<file path="src/rtl/mem_port_arbiter_pkg.sv">
// rtl/mem_port_arbiter_pkg.sv - shared types and default widths for the memory port arbiter
package mem_arb_pkg;
    localparam int DEF_AW = 32;
    localparam int DEF_DW = 32;

    typedef enum logic [1:0] {IDLE, ISSUE, WAIT} arb_state_e;
    typedef enum logic {OWN_IF, OWN_LS} owner_e;
endpackage

</file>
<file path="src/rtl/mem_port_arbiter_if.sv">
// rtl/mem_port_arbiter_if.sv - fetch, load/store and memory port bundle
interface mem_port_arbiter_if
    import mem_arb_pkg::*;
#(
    parameter int AW = DEF_AW,
    parameter int DW = DEF_DW
);
    logic            if_req;
    logic [AW-1:0]   if_addr;
    logic            if_gnt;
    logic            if_rvalid;
    logic [DW-1:0]   if_rdata;
    logic            if_err;

    logic            ls_req;
    logic            ls_we;
    logic [AW-1:0]   ls_addr;
    logic [DW-1:0]   ls_wdata;
    logic [DW/8-1:0] ls_be;
    logic            ls_gnt;
    logic            ls_rvalid;
    logic [DW-1:0]   ls_rdata;
    logic            ls_err;

    logic            mem_req;
    logic            mem_we;
    logic [AW-1:0]   mem_addr;
    logic [DW-1:0]   mem_wdata;
    logic [DW/8-1:0] mem_be;
    logic            mem_gnt;
    logic            mem_rvalid;
    logic [DW-1:0]   mem_rdata;

    modport slave (
        input  if_req, if_addr, ls_req, ls_we, ls_addr, ls_wdata, ls_be,
               mem_gnt, mem_rvalid, mem_rdata,
        output if_gnt, if_rvalid, if_rdata, if_err,
               ls_gnt, ls_rvalid, ls_rdata, ls_err,
               mem_req, mem_we, mem_addr, mem_wdata, mem_be
    );

    modport master (
        output if_req, if_addr, ls_req, ls_we, ls_addr, ls_wdata, ls_be,
               mem_gnt, mem_rvalid, mem_rdata,
        input  if_gnt, if_rvalid, if_rdata, if_err,
               ls_gnt, ls_rvalid, ls_rdata, ls_err,
               mem_req, mem_we, mem_addr, mem_wdata, mem_be
    );
endinterface

</file>
<file path="src/rtl/mem_port_arbiter_fetch_starve_guard.sv">
// rtl/mem_port_arbiter_fetch_starve_guard.sv - load/store-first select with bounded fetch starvation
module fetch_starve_guard
    import mem_arb_pkg::*;
#(
    parameter int MAX_DATA_STREAK = 4
) (
    input  logic clk,
    input  logic rst,
    input  logic if_req,
    input  logic ls_req,
    input  logic grant_en,
    output logic sel_if,
    output logic sel_ls
);
    localparam int SW = $clog2(MAX_DATA_STREAK + 1);

    logic [SW-1:0] streak_q;
    logic [SW-1:0] streak_d;
    logic          if_prio;

    always_comb begin
        if_prio  = (streak_q == SW'(MAX_DATA_STREAK));
        sel_if   = grant_en && if_req && (!ls_req || if_prio);
        sel_ls   = grant_en && ls_req && !sel_if;
        streak_d = streak_q;
        // The streak only counts load/store wins that actually made fetch wait.
        if (sel_if) begin
            streak_d = '0;
        end else if (sel_ls) begin
            if (!if_req) begin
                streak_d = '0;
            end else if (!if_prio) begin
                streak_d = streak_q + 1'b1;
            end
        end
    end

    always_ff @(posedge clk) begin
        if (rst) begin
            streak_q <= '0;
        end else begin
            streak_q <= streak_d;
        end
    end
endmodule

</file>
<file path="src/rtl/mem_port_arbiter.sv">
// rtl/mem_port_arbiter.sv - single-outstanding arbiter sharing one memory port between fetch and load/store
module mem_port_arbiter
    import mem_arb_pkg::*;
#(
    parameter int AW              = DEF_AW,
    parameter int DW              = DEF_DW,
    parameter int MAX_DATA_STREAK = 4,
    parameter int TIMEOUT         = 255
) (
    input  logic                clk,
    input  logic                rst,
    mem_port_arbiter_if.slave   bus
);
    localparam int BW = DW / 8;
    localparam int TW = $clog2(TIMEOUT + 1);

    arb_state_e      state_q, state_d;
    owner_e          owner_q, owner_d;
    logic            we_q, we_d;
    logic [AW-1:0]   addr_q, addr_d;
    logic [DW-1:0]   wdata_q, wdata_d;
    logic [BW-1:0]   be_q, be_d;
    logic [TW-1:0]   tmo_q, tmo_d;

    logic            sel_if;
    logic            sel_ls;
    logic            expired;
    logic            rsp_valid;
    logic            rsp_err;
    logic [DW-1:0]   rsp_data;
    logic            mem_req_c;
    logic            live_rsp;

    fetch_starve_guard #(
        .MAX_DATA_STREAK (MAX_DATA_STREAK)
    ) u_guard (
        .clk      (clk),
        .rst      (rst),
        .if_req   (bus.if_req),
        .ls_req   (bus.ls_req),
        .grant_en ((state_q == IDLE) && !rst),
        .sel_if   (sel_if),
        .sel_ls   (sel_ls)
    );

    always_comb begin
        state_d   = state_q;
        owner_d   = owner_q;
        we_d      = we_q;
        addr_d    = addr_q;
        wdata_d   = wdata_q;
        be_d      = be_q;
        tmo_d     = (tmo_q == TW'(TIMEOUT)) ? tmo_q : tmo_q + 1'b1;
        rsp_valid = 1'b0;
        rsp_err   = 1'b0;
        rsp_data  = '0;
        mem_req_c = 1'b0;
        expired   = (tmo_q == TW'(TIMEOUT));

        case (state_q)
            IDLE: begin
                tmo_d = '0;
                if (sel_if) begin
                    state_d = ISSUE;
                    owner_d = OWN_IF;
                    we_d    = 1'b0;
                    addr_d  = bus.if_addr;
                    wdata_d = '0;
                    be_d    = '1;
                end else if (sel_ls) begin
                    state_d = ISSUE;
                    owner_d = OWN_LS;
                    we_d    = bus.ls_we;
                    addr_d  = bus.ls_addr;
                    wdata_d = bus.ls_wdata;
                    be_d    = bus.ls_be;
                end
            end
            ISSUE: begin
                // An expiring request is withdrawn even if memory accepts it this cycle.
                if (expired) begin
                    rsp_valid = 1'b1;
                    rsp_err   = 1'b1;
                    state_d   = IDLE;
                end else begin
                    mem_req_c = 1'b1;
                    if (bus.mem_gnt) begin
                        state_d = WAIT;
                    end
                end
            end
            WAIT: begin
                if (bus.mem_rvalid) begin
                    rsp_valid = 1'b1;
                    rsp_data  = bus.mem_rdata;
                    state_d   = IDLE;
                end else if (expired) begin
                    rsp_valid = 1'b1;
                    rsp_err   = 1'b1;
                    state_d   = IDLE;
                end
            end
            default: begin
                state_d = IDLE;
            end
        endcase
    end

    always_ff @(posedge clk) begin
        if (rst) begin
            state_q <= IDLE;
            owner_q <= OWN_IF;
            we_q    <= 1'b0;
            addr_q  <= '0;
            wdata_q <= '0;
            be_q    <= '0;
            tmo_q   <= '0;
        end else begin
            state_q <= state_d;
            owner_q <= owner_d;
            we_q    <= we_d;
            addr_q  <= addr_d;
            wdata_q <= wdata_d;
            be_q    <= be_d;
            tmo_q   <= tmo_d;
        end
    end

    assign live_rsp      = rsp_valid && !rst;
    assign bus.if_gnt    = sel_if;
    assign bus.ls_gnt    = sel_ls;
    assign bus.if_rvalid = live_rsp && (owner_q == OWN_IF);
    assign bus.ls_rvalid = live_rsp && (owner_q == OWN_LS);
    assign bus.if_err    = bus.if_rvalid && rsp_err;
    assign bus.ls_err    = bus.ls_rvalid && rsp_err;
    assign bus.if_rdata  = bus.if_rvalid ? rsp_data : '0;
    assign bus.ls_rdata  = bus.ls_rvalid ? rsp_data : '0;
    assign bus.mem_req   = mem_req_c && !rst;
    assign bus.mem_we    = we_q;
    assign bus.mem_addr  = addr_q;
    assign bus.mem_wdata = wdata_q;
    assign bus.mem_be    = be_q;
endmodule

</file>
<file path="src/flat_wrapper.sv">
// flat-port wrapper written by rule: the top's interface ports become plain ports
module mem_port_arbiter_flat import mem_arb_pkg::*;
#(
    parameter int AW              = DEF_AW,
    parameter int DW              = DEF_DW,
    parameter int MAX_DATA_STREAK = 4,
    parameter int TIMEOUT         = 255
)
  (clk, rst, bus_if_req, bus_if_addr, bus_ls_req, bus_ls_we, bus_ls_addr, bus_ls_wdata, bus_ls_be, bus_mem_gnt, bus_mem_rvalid, bus_mem_rdata, bus_if_gnt, bus_if_rvalid, bus_if_rdata, bus_if_err, bus_ls_gnt, bus_ls_rvalid, bus_ls_rdata, bus_ls_err, bus_mem_req, bus_mem_we, bus_mem_addr, bus_mem_wdata, bus_mem_be);
  mem_port_arbiter_if #(.AW(AW), .DW(DW)) bus_i ();
  input  logic clk;
  input  logic rst;
  input wire logic [$bits(bus_i.if_req)-1:0] bus_if_req;
  input wire logic [$bits(bus_i.if_addr)-1:0] bus_if_addr;
  input wire logic [$bits(bus_i.ls_req)-1:0] bus_ls_req;
  input wire logic [$bits(bus_i.ls_we)-1:0] bus_ls_we;
  input wire logic [$bits(bus_i.ls_addr)-1:0] bus_ls_addr;
  input wire logic [$bits(bus_i.ls_wdata)-1:0] bus_ls_wdata;
  input wire logic [$bits(bus_i.ls_be)-1:0] bus_ls_be;
  input wire logic [$bits(bus_i.mem_gnt)-1:0] bus_mem_gnt;
  input wire logic [$bits(bus_i.mem_rvalid)-1:0] bus_mem_rvalid;
  input wire logic [$bits(bus_i.mem_rdata)-1:0] bus_mem_rdata;
  output wire logic [$bits(bus_i.if_gnt)-1:0] bus_if_gnt;
  output wire logic [$bits(bus_i.if_rvalid)-1:0] bus_if_rvalid;
  output wire logic [$bits(bus_i.if_rdata)-1:0] bus_if_rdata;
  output wire logic [$bits(bus_i.if_err)-1:0] bus_if_err;
  output wire logic [$bits(bus_i.ls_gnt)-1:0] bus_ls_gnt;
  output wire logic [$bits(bus_i.ls_rvalid)-1:0] bus_ls_rvalid;
  output wire logic [$bits(bus_i.ls_rdata)-1:0] bus_ls_rdata;
  output wire logic [$bits(bus_i.ls_err)-1:0] bus_ls_err;
  output wire logic [$bits(bus_i.mem_req)-1:0] bus_mem_req;
  output wire logic [$bits(bus_i.mem_we)-1:0] bus_mem_we;
  output wire logic [$bits(bus_i.mem_addr)-1:0] bus_mem_addr;
  output wire logic [$bits(bus_i.mem_wdata)-1:0] bus_mem_wdata;
  output wire logic [$bits(bus_i.mem_be)-1:0] bus_mem_be;
  assign bus_i.if_req = bus_if_req;
  assign bus_i.if_addr = bus_if_addr;
  assign bus_i.ls_req = bus_ls_req;
  assign bus_i.ls_we = bus_ls_we;
  assign bus_i.ls_addr = bus_ls_addr;
  assign bus_i.ls_wdata = bus_ls_wdata;
  assign bus_i.ls_be = bus_ls_be;
  assign bus_i.mem_gnt = bus_mem_gnt;
  assign bus_i.mem_rvalid = bus_mem_rvalid;
  assign bus_i.mem_rdata = bus_mem_rdata;
  assign bus_if_gnt = bus_i.if_gnt;
  assign bus_if_rvalid = bus_i.if_rvalid;
  assign bus_if_rdata = bus_i.if_rdata;
  assign bus_if_err = bus_i.if_err;
  assign bus_ls_gnt = bus_i.ls_gnt;
  assign bus_ls_rvalid = bus_i.ls_rvalid;
  assign bus_ls_rdata = bus_i.ls_rdata;
  assign bus_ls_err = bus_i.ls_err;
  assign bus_mem_req = bus_i.mem_req;
  assign bus_mem_we = bus_i.mem_we;
  assign bus_mem_addr = bus_i.mem_addr;
  assign bus_mem_wdata = bus_i.mem_wdata;
  assign bus_mem_be = bus_i.mem_be;
  mem_port_arbiter #(.AW(AW), .DW(DW), .MAX_DATA_STREAK(MAX_DATA_STREAK), .TIMEOUT(TIMEOUT)) u_core (.clk(clk), .rst(rst), .bus(bus_i));
endmodule
</file>
<file path="config.mk">
export PLATFORM = asap7
export DESIGN_NAME = mem_port_arbiter_flat
export DESIGN_NICKNAME = d
export VERILOG_FILES = /design/src/rtl/mem_port_arbiter_pkg.sv /design/src/rtl/mem_port_arbiter_if.sv /design/src/rtl/mem_port_arbiter_fetch_starve_guard.sv /design/src/rtl/mem_port_arbiter.sv /design/src/flat_wrapper.sv
export SDC_FILE = /design/constraint.sdc
export NUM_CORES = 1
export LEC_CHECK = 0
export ABC_AREA = 0
export BUFFER_PORTS_ARGS = -buffer_cell BUFx4_ASAP7_75t_R
export CAP_MARGIN = 15
export CELL_PAD_IN_SITES_DETAIL_PLACEMENT = 1
export CELL_PAD_IN_SITES_GLOBAL_PLACEMENT = 2
export CORE_MARGIN = 1
export CORE_UTILIZATION = 27
export CORNER = WC
export DETAILED_ROUTE_END_ITERATION = 7
export PLACE_DENSITY = 0.91
export SLEW_MARGIN = 0
export SYNTH_ARGS = -nofsm -noshare
export SYNTH_HDL_FRONTEND = slang
export SYNTH_SLANG_ARGS = --single-unit
</file>
<file path="constraint.sdc">
# times in ps, capacitances in fF
create_clock -name clk -period 420 [get_ports clk]
set_input_delay 0 -clock clk [delete_from_list [all_inputs] [get_ports clk]]
set_output_delay 0 -clock clk [all_outputs]
set_load 5 [all_outputs]
</file>
==> results of run 1 <==
Yosys cell counts, drive strengths merged:
master  number  area [sq um]
AND3         6         0.525
OR4          7         0.714
OR2         33          2.89
AO21         1        0.0875
OA211       36          4.20
AOI211       1         0.175
AO22         1         0.131
AOI21       35          4.08
NOR2         5         0.437
BUF        111          9.23
AOI221       5          1.02
XOR2         1         0.160
DFFHQN      83          24.2
AND4         3         0.306
NAND2        5         0.496
OR3         38          3.32
AO32        33          3.85
INV         84          3.69
OA21         5         0.510
OAI21        6         0.700
AND2        68          5.95
worst max-delay path, cell delays in order, from the launching register on:
cell and delay, ps:
DFFHQNx1 102, INVx1 40, AND4x2 81, BUFx6f 44, AND2x2 37, BUFx6f 29
final timing paths:
check	start	end	slack, ps	cells past startpoint
setup / recovery	u_core.owner_q$_SDFFE_PP0P_	bus_ls_rdata[22]	-11	5
hold / removal	bus_if_addr[18]	u_core.bus.mem_addr[18]$_SDFFE_PP0P_	6	4
setup reg to reg	u_core.state_q[1]$_SDFFE_PP0P_	u_core.bus.mem_wdata[6]$_SDFFE_PP0P_	4	9
hold reg to reg	u_core.bus.mem_be[1]$_SDFFE_PP0P_	u_core.bus.mem_be[1]$_SDFFE_PP0P_	84	1
routing by layer:
layer / up-vias / part of all wire (%) / GRT usage, %
M5: 0 / 6.0 / 4.13
M3: 433 / 51 / 20.0
M6: 0 / 0 / 0
M7: - / 0 / 0
M2: 3497 / 34 / 17.0
M1: 2660 / - / -
M4: 140 / 9.2 / 4.10
sequential cells by signal (all words and copies together), names as in the netlist:
signal,cells
u_core.bus.mem_addr,32
u_core.bus.mem_be,4
u_core.bus.mem_wdata,32
u_core.bus.mem_we,1
u_core.owner_q,1
u_core.state_q,2
u_core.tmo_q,8
u_core.u_guard.streak_q,3
area by class of cell:
cell class | count | area, sq um | area share (%)
Clock inverter | 5 | 0.744 | 0.638
Multi-Input combinational cell | 289 | 32.0 | 27.5
Inverter | 84 | 3.69 | 3.17
Tap cell | 114 | 3.32 | 2.85
Timing Repair Buffer | 525 | 51.4 | 44.1
Sequential cell | 83 | 24.2 | 20.8
Clock buffer | 11 | 1.15 | 0.989
through the flow:
stage	area (sq um)	instances	utilization, %	power [mW]	hold WS, ps
2_1_floorplan	66.7	567	-	0.311	11.3
3_3_place_gp	90.8	866	37.7	0.353	49.0
3_5_place_dp	90.8	866	37.7	0.354	49.1
4_1_cts	111	1088	46.2	0.494	-10.5
5_1_grt	116	1111	48.3	0.514	0.0201
6_report	116	1111	48.3	0.498	6.16
cells by family (layout without fill, tap and decap cells):
group | after synthesis | in the layout | share of synthesized area (%)
buffers and inverters | 195 | 625 | 19.4
XOR/XNOR | 1 | 1 | 0.241
AO/OA/AOI/OAI | 123 | 123 | 22.1
flip-flops | 83 | 83 | 36.3
AND/OR/NAND/NOR | 165 | 165 | 22.0
report_power, final:
group / internal (mW) / switching [mW] / total (mW) / leakage [nW]
Combinational: 0.0923 / 0.0767 / 0.171 / 1860
Sequential: 0.202 / 0.00792 / 0.211 / 226
Clock: 0.0437 / 0.0728 / 0.117 / 27.9
what timing repair did:
| action | CTS | global route |
|---|---|---|
| hold buffers | 182 | 14 |
| setup buffers | 18 | 6 |
| pin swaps | 21 | 27 |
| endpoints found under the hold margin | 74 | 13 |
| setup endpoints to repair | 71 | 122 |
| gates cloned | 6 | 3 |
| gates resized for setup | 114 | 111 |
==> impl_metrics.sql, run 1 <==
INSERT INTO impl_metrics (metric_group, metric, value, unit) VALUES
('run_status', 'violated_checks', 'negative setup slack', ''),
('drt', 'detail_route.wirelength', '2560', 'um'),
('timing', 'fin_crit', '431', 'ps'),
('floorplanning', 'floorplan.die.width', '17.7', 'um'),
('pwr', 'vdd_drop_max', '1.67', 'mV'),
('drt', 'm4WireLength', '235', 'um'),
('cells_and_area', 'layout.cells.most_common', 'BUFx4', ''),
('grt', 'track_usage', '9.29', '%'),
('synthesis', 'instance_count_of_the_mapped_netlist', '567', ''),
('clock_network', 'worst_skew_pair.late_latency', '96', 'ps'),
('synthesis', 'synth-warning-count', '1', ''),
('synthesis', 'avgSynthCellArea', '0.118', 'sq um'),
('placement', 'pre_cts_slack', '47.8', 'ps'),
('timing', 'timing.final.crit_share', '103', '%'),
('clock_network', 'clock-sinks', '83', ''),
('drt', 'wirelength_m2', '869', 'um'),
('timing', 'fin_ws', '-11.1', 'ps'),
('cells_and_area', 'final_cell_mix', '220 x BUFx4, 219 x BUFx2, 83 x INVx1, 83 x DFFHQNx1, 77 x BUFx6f', ''),
('placement', 'count_of_buffers_from_port_buffering', '278', ''),
('worst_setup_path', 'cp.arrival', '431', 'ps'),
('floorplanning', 'chipHeight', '17.7', 'um'),
('pwr', 'total_leakage_power', '2110', 'nW'),
('clock_network', 'cts_made_buffers', '9', ''),
('placement', 'post_detail_place_hpwl', '1500', 'um'),
('timing', 'timing_hold_violations_final', '0', ''),
('clock_network', 'cts_tree', 'built', ''),
('timing', 'final.setup_skew', '6.55', 'ps'),
('worst_setup_path', 'end_kind', 'primary output', ''),
('drt', 'initialDrtViolationCount', '125', ''),
('worst_setup_path', 'worst_endpoint_required_time', '420', 'ps'),
('grt', 'grt_start_max_net_pins', '47', ''),
('grt', 'first_global_vias', '6812', ''),
('timing', 'setup_viol_count_final', '62', ''),
('job', 'maxCapViolCount', '0', ''),
('clock_network', 'clock_tree.root_cell', 'BUFx4', ''),
('timing', 'setup_tns', '-300', 'ps'),
('drt', 'num_vias', '6730', ''),
('grt', 'grt_pass1_wl', '3710', 'um'),
('timing', 'max_clock_freq', '2320', 'MHz'),
('synthesis', 'synthesis.area', '66.7', 'sq um'),
('min_path', 'hold_path_class', 'input pin to flop', ''),
('placement', 'gp_routability_congestion', '0.535', ''),
('drt', 'postRouteAntennaNets', '0', ''),
('synthesis', 'synth-seq-area-share', '36.3', '%'),
('cells_and_area', 'drive_above_1_share', '69.2', '%'),
('drt', 'dr_wl_m3', '1300', 'um'),
('drt', 'viasPerCell', '6.06', ''),
('floorplanning', 'placeableCoreArea', '241', 'sq um'),
('cells_and_area', 'insertedDiodeCount', '0', ''),
('cells_and_area', 'finish.net_count', '1131', ''),
('floorplanning', 'initial_core_util', '27.7', '%'),
('floorplanning', 'design.die.area', '314', 'sq um'),
('pwr', 'p_per_area', '4280', 'nW/um^2'),
('clock_network', 'clockBufferDepth', '2', ''),
('synthesis', 'synth.net_count', '706', ''),
('worst_setup_path', 'critPathKind', 'flop to primary output', ''),
('timing', 'grt_setup_unrepaired', 'true', ''),
('clock_network', 'clk_pin_slew', '42', 'ps'),
('drt', 'drtPass1Iterations', '4', ''),
('timing', 'maxSlewViolCount', '0', ''),
('timing', 'max_slew_margin', '32.5', '%'),
('cells_and_area', 'area.growth.synth_to_final', '74.7', '%'),
('worst_setup_path', 'timing.critical_path.from_type', 'flop', ''),
('cells_and_area', 'nFillCells', '1670', ''),
('clock_network', 'h-tree-depth', '3', ''),
('timing', 'worst-slew-pin-transition', '216', 'ps'),
('run_status', 'outcome', 'finished, violations left', ''),
('synthesis', 'yosysUniqueCellTypes', '26', ''),
('drt', 'post_route_drc_violation_count', '0', ''),
('grt', 'grt_overflow', '0', ''),
('worst_setup_path', 'timing.critical_path.fanout_max', '8', ''),
('floorplanning', 'ioPinCount', '279', ''),
('synthesis', 'synth_seq_cells', '83', ''),
('floorplanning', 'floorplan.rows', '57', ''),
('drt', 'wire_per_inst', '2.30', 'um');
No activity file was read; power rests on OpenSTA's default activity.
==> inputs of run 2 (changes only) <==
- ABC_AREA: 0 -> 1
- CORE_UTILIZATION: 27 -> 28
==> run 2 against run 1 <==
The flow still finishes with violations (negative setup slack). Clock skew is 1.1 ps higher. Register-to-register slack hardly changed. Routed wire length is 13% higher. Setup slack worse by 36 ps. Via count is 17% higher. Synthesized area is 12% higher. Core utilization is 3.0 points higher. Critical endpoint is now bus_if_rdata[10]. Largest cell class unchanged. Highest routed layer unchanged.
==> impl_metrics.sql, run 2 <==
INSERT INTO impl_metrics (metric_group, metric, value, unit) VALUES
('job', 'maxCapViolCount', '0', ''),
('clock_network', 'clock_tree.root_cell', 'BUFx4', ''),
('pwr', 'vdd_drop_max', '1.91', 'mV'),
('min_path', 'holdCritStartpoint', 'bus_if_addr[4]', ''),
('timing', 'final.setup_skew', '7.69', 'ps'),
('cells_and_area', 'nFillCells', '1962', ''),
('drt', 'initialDrtViolationCount', '69', ''),
('synthesis', 'synth_seq_cells', '83', ''),
('placement', 'count_of_buffers_from_port_buffering', '278', ''),
('cells_and_area', 'area.growth.synth_to_final', '81.2', '%'),
('min_path', 'hold_path_class', 'input pin to flop', ''),
('drt', 'wirelength_m2', '966', 'um'),
('timing', 'max_clock_freq', '2140', 'MHz'),
('floorplanning', 'chipHeight', '18.3', 'um'),
('pwr', 'p_per_area', '3990', 'nW/um^2'),
('synthesis', 'yosysUniqueCellTypes', '23', ''),
('floorplanning', 'initial_core_util', '28.3', '%'),
('floorplanning', 'placeableCoreArea', '263', 'sq um'),
('drt', 'm4WireLength', '296', 'um'),
('timing', 'fin_crit', '468', 'ps'),
('worst_setup_path', 'critPathKind', 'flop to primary output', ''),
('clock_network', 'h-tree-depth', '3', ''),
('pwr', 'power.internal', '0.361', 'mW'),
('worst_setup_path', 'cp.arrival', '468', 'ps'),
('timing', 'grt_setup_unrepaired', 'true', ''),
('floorplanning', 'floorplan.die.width', '18.3', 'um'),
('worst_setup_path', 'crit_path_start', 'u_core.tmo_q[7]$_SDFFE_PP0N_', ''),
('grt', 'track_usage', '9.53', '%'),
('cells_and_area', 'finish.net_count', '1366', ''),
('synthesis', 'predominant_post_synthesis_flop_cell', 'DFFHQNx1', ''),
('pwr', 'combPwrFrac', '39.3', '%'),
('synthesis', 'instance_count_of_the_mapped_netlist', '659', ''),
('pwr', 'total_leakage_power', '2030', 'nW'),
('worst_setup_path', 'rr_worst_depth', '10', ''),
('drt', 'drtPass1Iterations', '4', ''),
('timing', 'setup_viol_count_final', '69', ''),
('floorplanning', 'ioPinCount', '279', ''),
('grt', 'first_global_vias', '7726', ''),
('synthesis', 'synth.net_count', '798', ''),
('drt', 'viasPerCell', '5.80', ''),
('clock_network', 'clk_pin_slew', '41', 'ps'),
('pwr', 'clkPwrFrac', '22.3', '%'),
('clock_network', 'cts_tree', 'built', ''),
('synthesis', 'synth_area_leaders', 'DFFHQNx1 32%, NAND2x1 13%, AOI21x1 11%, OAI21x1 11%, NOR2x1 9.4%', ''),
('cells_and_area', 'fin_util', '51.4', '%'),
('drt', 'postRouteAntennaNets', '0', ''),
('synthesis', 'post-synth-top-count-cell', 'INVx1', ''),
('worst_setup_path', 'worstReg2RegStart', 'u_core.state_q[0]$_SDFFE_PP0P_', ''),
('timing', 'fin_ws', '-47.6', 'ps'),
('worst_setup_path', 'timing.critical_path.from_type', 'flop', ''),
('timing', 'max_slew_margin', '20.7', '%'),
('grt', 'grt_pass1_wl', '4100', 'um'),
('run_status', 'outcome', 'finished, violations left', ''),
('cells_and_area', 'drive_above_1_share', '56.4', '%'),
('floorplanning', 'design.die.area', '336', 'sq um'),
('synthesis', 'synth-warning-count', '1', ''),
('timing', 'timing_hold_violations_final', '0', ''),
('grt', 'grt_overflow', '0', ''),
('worst_setup_path', 'worst_endpoint_required_time', '420', 'ps'),
('synthesis', 'synth_top_area_cell', 'DFFHQNx1', ''),
('drt', 'dr_wl_m3', '1490', 'um'),
('clock_network', 'worst_skew_pair.late_latency', '96', 'ps'),
('drt', 'highest_layer', 'M5', ''),
('cells_and_area', 'layout.cells.most_common', 'BUFx2', ''),
('placement', 'post_detail_place_hpwl', '1670', 'um'),
('cells_and_area', 'final_cells', '1351', ''),
('min_path', 'timing.hold.worst_endpoint', 'u_core.bus.mem_addr[4]$_SDFFE_PP0P_', ''),
('pwr', 'switching_share', '32.7', '%'),
('worst_setup_path', 'crit-reg2reg-capture', 'u_core.bus.mem_wdata[0]$_SDFFE_PP0P_', ''),
('drt', 'post_route_drc_violation_count', '0', ''),
('min_path', 'count_of_cells_along_the_worst_hold_path', '5', ''),
('floorplanning', 'floorplan.rows', '60', ''),
('synthesis', 'synth.top_cells.by_count', '121 x INVx1, 112 x NAND2x1, 83 x DFFHQNx1', ''),
('worst_setup_path', 'ff2ff_setup_slack', '4', 'ps'),
('worst_setup_path', 'timing.critical_path.fanout_max', '23', ''),
('run_status', 'violated_checks', 'negative setup slack', ''),
('pwr', 'power.net_switching', '0.177', 'mW'),
('drt', 'detail_route.wirelength', '2890', 'um'),
('drt', 'num_vias', '7842', ''),
('grt', 'grt_start_max_net_pins', '67', ''),
('placement', 'dp_cells', '1041', ''),
('worst_setup_path', 'end_kind', 'primary output', ''),
('synthesis', 'yosysTopAreaCellShare', '32.4', '%'),
('timing', 'timing.final.crit_share', '111', '%'),
('synthesis', 'avgSynthCellArea', '0.113', 'sq um'),
('placement', 'gp_routability_congestion', '0.526', ''),
('timing', 'worst-slew-pin-transition', '254', 'ps'),
('synthesis', 'ys_async_sr_fraction', '0', '%'),
('drt', 'wire_per_inst', '2.14', 'um'),
('clock_network', 'clock-sinks', '83', ''),
('clock_network', 'clockBufferDepth', '2', ''),
('timing', 'maxSlewViolCount', '0', ''),
('cells_and_area', 'insertedDiodeCount', '0', ''),
('synthesis', 'synth-seq-area-share', '32.4', '%'),
('cells_and_area', 'final_cell_mix', '294 x BUFx2, 217 x BUFx4, 120 x INVx1', ''),
('pwr', 'seq_power_share', '38.4', '%'),
('clock_network', 'cts_made_buffers', '9', ''),
('synthesis', 'synthesis.area', '74.6', 'sq um');
-- run 2: layer usage --
metal | GRT usage, % | vias up
M7 | 0 | -
M6 | 0 | 0
M5 | 3.28 | 0
M4 | 4.99 | 136
M3 | 19.6 | 432
M2 | 18.7 | 4114
M1 | - | 3160
-- run 2: timing repair --
item                                   4_1_cts  5_1_grt
hold buffers                               215       59
setup buffers                               15        2
resized for setup                          105       77
gates cloned                                 2        2
setup endpoints to repair                   71      142
endpoints found under the hold margin       75       59
pin swaps                                    3        6
-- run 2: kinds of logic (layout without fill, tap and decap cells) --
| kind of cell | after synthesis | count (layout) | share of synthesized area [%] |
|---|---|---|---|
| XOR/XNOR | 4 | 4 | 0.860 |
| flip-flops | 83 | 83 | 32.4 |
| buffers and inverters | 166 | 738 | 12.3 |
| AO/OA/AOI/OAI | 199 | 199 | 29.6 |
| AND/OR/NAND/NOR | 207 | 207 | 24.8 |
-- run 2: worst max-delay path, stage by stage (launching register included) --
cell and delay, ps:
DFFHQNx1 90, NOR2x1 30, NAND2x1 27, INVx1 18
AO21x1 44, NAND3x1 35, BUFx10 59, NOR2x1 26
BUFx4f 37
-- run 2: worst max-delay path by stage --
| stage | slack [ps] | cells past startpoint | end |
|---|---|---|---|
| finish | -48 | 8 | bus_if_rdata[10] |
| global route | -76 | 8 | bus_if_rdata[7] |
| CTS | -59 | 8 | bus_ls_rdata[25] |
| detailed placement | 11 | 8 | u_core.u_guard.streak_q[1]$_SDFFE_PP0P_ |
| global placement | 20 | 8 | u_core.u_guard.streak_q[1]$_SDFFE_PP0P_ |
| floorplan | 8 | 9 | u_core.bus.mem_wdata[23]$_SDFFE_PP0P_ |
-- run 2: area by class of cell --
cell class,instances,area [sq um],area share (%)
repair buffers,600,56.7,41.9
multi-input cells,410,43.7,32.3
clock buffers,12,1.50,1.11
inverters,123,5.42,4.01
flip-flops and latches,83,24.2,17.9
well taps,120,3.50,2.59
clock inverters,3,0.248,0.183
-- run 2: metrics by stage --
stage               area, sq um  hold WS (ps)  worst slack (ps)  setup TNS, ps  power [mW]
global placement            105          36.0              20.3              0       0.373
floorplan                  74.6          11.1              8.15              0       0.313
finish                      135          5.52             -47.6          -2803       0.540
CTS                         127         -6.06             -58.9          -3246       0.523
detailed placement          105          37.0              11.0              0       0.373
global route                135         0.599             -75.6          -5025       0.557
-- run 2: power groups by stage --
stage	registers (mW)	logic, mW	clock network [mW]
after CTS	0.207	0.193	0.122
final	0.207	0.212	0.121
after floorplan	0.214	0.0991	0
after global placement	0.214	0.158	0
after global routing	0.208	0.221	0.128
after detailed placement	0.215	0.159	0
==> inputs of run 3 (changes only) <==
- CORE_ASPECT_RATIO: unset -> 1.1
==> run 3 against run 2 <==
The flow still finishes with violations (negative setup slack). Core utilization is 2.7 points higher. Combinational power is 7% higher. Die area hardly changed. Routed wire length is 10% higher. Critical path depth stayed put. Largest power group unchanged.
==> impl_metrics.sql, run 3 (synthesis results as in run 2) <==
INSERT INTO impl_metrics (metric_group, metric, value, unit) VALUES
('grt', 'grt-busiest-layer', 'M3', ''),
('worst_setup_path', 'critical_path.cell_chain', 'NOR2x1, NAND2x1, INVx1, AO21x2, NAND3x2, BUFx6f, NOR2x1, BUFx6f', ''),
('worst_setup_path', 'critPathBufInv', '3', ''),
('job', 'maxCapViolCount', '0', ''),
('drt', 'num_vias', '8230', ''),
('timing', 'setup_viol_count_final', '122', ''),
('timing', 'grt_setup_unrepaired', 'true', ''),
('drt', 'viasPerCell', '5.90', ''),
('placement', 'placed_cell_area', '106', 'sq um'),
('cells_and_area', 'drive_above_1_share', '59.3', '%'),
('floorplanning', 'chipHeight', '19.1', 'um'),
('worst_setup_path', 'worst_path_largest_cell_delay', '93', 'ps'),
('cells_and_area', 'final_cells', '1395', ''),
('cells_and_area', 'insertedDiodeCount', '0', ''),
('pwr', 'report.power.total', '0.578', 'mW'),
('worst_setup_path', 'worst_endpoint_required_time', '420', 'ps'),
('grt', 'm4_usage', '4.02', '%'),
('worst_setup_path', 'cp.arrival', '475', 'ps'),
('floorplanning', 'initial_core_util', '28.3', '%'),
('worst_setup_path', 'timing.critical_path.fanout_max', '8', ''),
('placement', 'gp_routability_congestion', '0.527', ''),
('grt', 'track_usage', '10.1', '%'),
('clock_network', 'cts_made_buffers', '9', ''),
('worst_setup_path', 'end_kind', 'primary output', ''),
('timing', 'final.setup_skew', '8.22', 'ps'),
('placement', 'count_of_buffers_from_port_buffering', '278', ''),
('timing', 'max_clock_freq', '2100', 'MHz'),
('floorplanning', 'design.die.area', '336', 'sq um'),
('clock_network', 'cts_tree', 'built', ''),
('grt', 'global_route.usage.m3', '22.3', '%'),
('worst_setup_path', 'critPathKind', 'flop to primary output', ''),
('worst_setup_path', 'crit_path_top_delay_cell', 'DFFHQNx1', ''),
('drt', 'post_route_drc_violation_count', '0', ''),
('worst_setup_path', 'timing.critical_path.from_type', 'flop', ''),
('drt', 'initialDrtViolationCount', '51', ''),
('drt', 'postRouteAntennaNets', '0', ''),
('grt', 'grt_pass1_wl', '4270', 'um'),
('drt', 'detail_route.wirelength', '3190', 'um'),
('drt', 'drtPass1Iterations', '2', ''),
('timing', 'fin_crit', '475', 'ps'),
('placement', 'dp_cells', '1050', ''),
('pwr', 'vdd_drop_max', '2.15', 'mV'),
('clock_network', 'clockBufferDepth', '2', ''),
('clock_network', 'h-tree-depth', '3', ''),
('cells_and_area', 'area.growth.synth_to_final', '90.9', '%'),
('grt', 'grt_overflow', '0', ''),
('run_status', 'outcome', 'finished, violations left', ''),
('cells_and_area', 'finish.net_count', '1404', ''),
('worst_setup_path', 'critPathTopFamily', 'simple AND/OR/NAND/NOR gates', ''),
('timing', 'timing.final.crit_share', '113', '%'),
('timing', 'worst-slew-pin-transition', '249', 'ps'),
('pwr', 'total_leakage_power', '2250', 'nW'),
('floorplanning', 'floorplan.rows', '63', ''),
('placement', 'pre_cts_slack', '14.8', 'ps'),
('cells_and_area', 'layout.cells.most_common', 'BUFx2', ''),
('timing', 'maxSlewViolCount', '0', ''),
('clock_network', 'worst_skew_pair.late_latency', '98', 'ps'),
('grt', 'first_global_vias', '7994', ''),
('min_path', 'hold_path_class', 'input pin to flop', ''),
('pwr', 'p_per_area', '4060', 'nW/um^2'),
('cells_and_area', 'final_design_area_no_fill', '142', 'sq um'),
('timing', 'fin_ws', '-55.4', 'ps'),
('floorplanning', 'floorplan.die.width', '17.6', 'um'),
('clock_network', 'clk_pin_slew', '45', 'ps'),
('run_status', 'violated_checks', 'negative setup slack', ''),
('cells_and_area', 'final_cell_mix', '303 x BUFx2, 217 x BUFx4, 117 x INVx1', ''),
('floorplanning', 'placeableCoreArea', '264', 'sq um'),
('drt', 'wire_per_inst', '2.28', 'um'),
('grt', 'groute.layer.m2.usage', '18.8', '%'),
('timing', 'max_slew_margin', '22.0', '%'),
('floorplanning', 'ioPinCount', '279', ''),
('timing', 'timing_hold_violations_final', '0', ''),
('grt', 'grt_start_max_net_pins', '42', ''),
('clock_network', 'clock-sinks', '83', ''),
('placement', 'post_detail_place_hpwl', '1730', 'um'),
('clock_network', 'clock_tree.root_cell', 'BUFx4', '');
run 3: changes by cell type in the layout (fill, tap and decap cells not counted), moves of 4 or more:
| cell | before | now |
|---|---|---|
| BUFx2 | 294 | 303 |
| BUFx4f | 50 | 1 |
| NAND2x2 | 26 | 22 |
| NOR2x1 | 63 | 45 |
| NOR2x2 | 18 | 36 |
| NAND2x1 | 88 | 92 |
| BUFx3 | 6 | 20 |
| BUFx6f | 27 | 94 |
run 3: repair_timing:
action                                  in CTS  in global routing
endpoints found under the setup margin      71                129
setup buffers                               19                 18
pin swaps                                    8                 19
endpoints found under the hold margin       75                 59
gates resized for setup                    206                106
cloned                                       6                 13
hold buffers                               218                 59
run 3: per-layer routing:
layer,up-vias,routed length (um)
M7,-,0
M6,0,0
M5,0,146
M4,139,289
M3,487,1690
M2,4370,1060
M1,3234,-
run 3: final cells by class:
type | instances | area [sq um]
repair buffers | 638 | 62.1
multi-input cells | 410 | 44.8
clock inverters | 3 | 0.292
well taps | 126 | 3.67
inverters | 123 | 5.53
flip-flops and latches | 83 | 24.2
fillers | 1960 | 121
clock buffers | 12 | 1.91
run 3: final timing paths:
path	from	to	slack (ps)	depth (start not counted)
setup / recovery	u_core.tmo_q[6]$_SDFFE_PP0N_	bus_if_rdata[17]	-55	8
hold / removal	bus_if_addr[13]	u_core.bus.mem_addr[13]$_SDFFE_PP0P_	5	5
setup reg to reg	u_core.state_q[0]$_SDFFE_PP0P_	u_core.bus.mem_addr[27]$_SDFFE_PP0P_	-21	10
hold reg to reg	u_core.bus.mem_addr[31]$_SDFFE_PP0P_	u_core.bus.mem_addr[31]$_SDFFE_PP0P_	98	2
run 3: report_power, final:
group	internal [mW]	leakage (nW)	switching (mW)
sequential	0.201	224	0.00635
combinational	0.113	1990	0.110
clock	0.0744	41.5	0.0704
total	0.388	2250	0.187
run 3: through the flow:
step | hold slack [ps] | TNS, ps | utilization (%)
floorplan | 11.1 | 0 | -
global placement | 38.9 | 0 | 40.1
detailed placement | 39.4 | 0 | 40.1
CTS | -8.17 | -3492 | 49.9
global route | -0.808 | -6525 | 54.0
finish | 4.71 | -4007 | 54.0
run 3: worst min-delay path, delay by kind of cell:
family	cells	cell delay (ps)
AOI/OAI and AO/OA	2	32
buffers and inverters	3	92
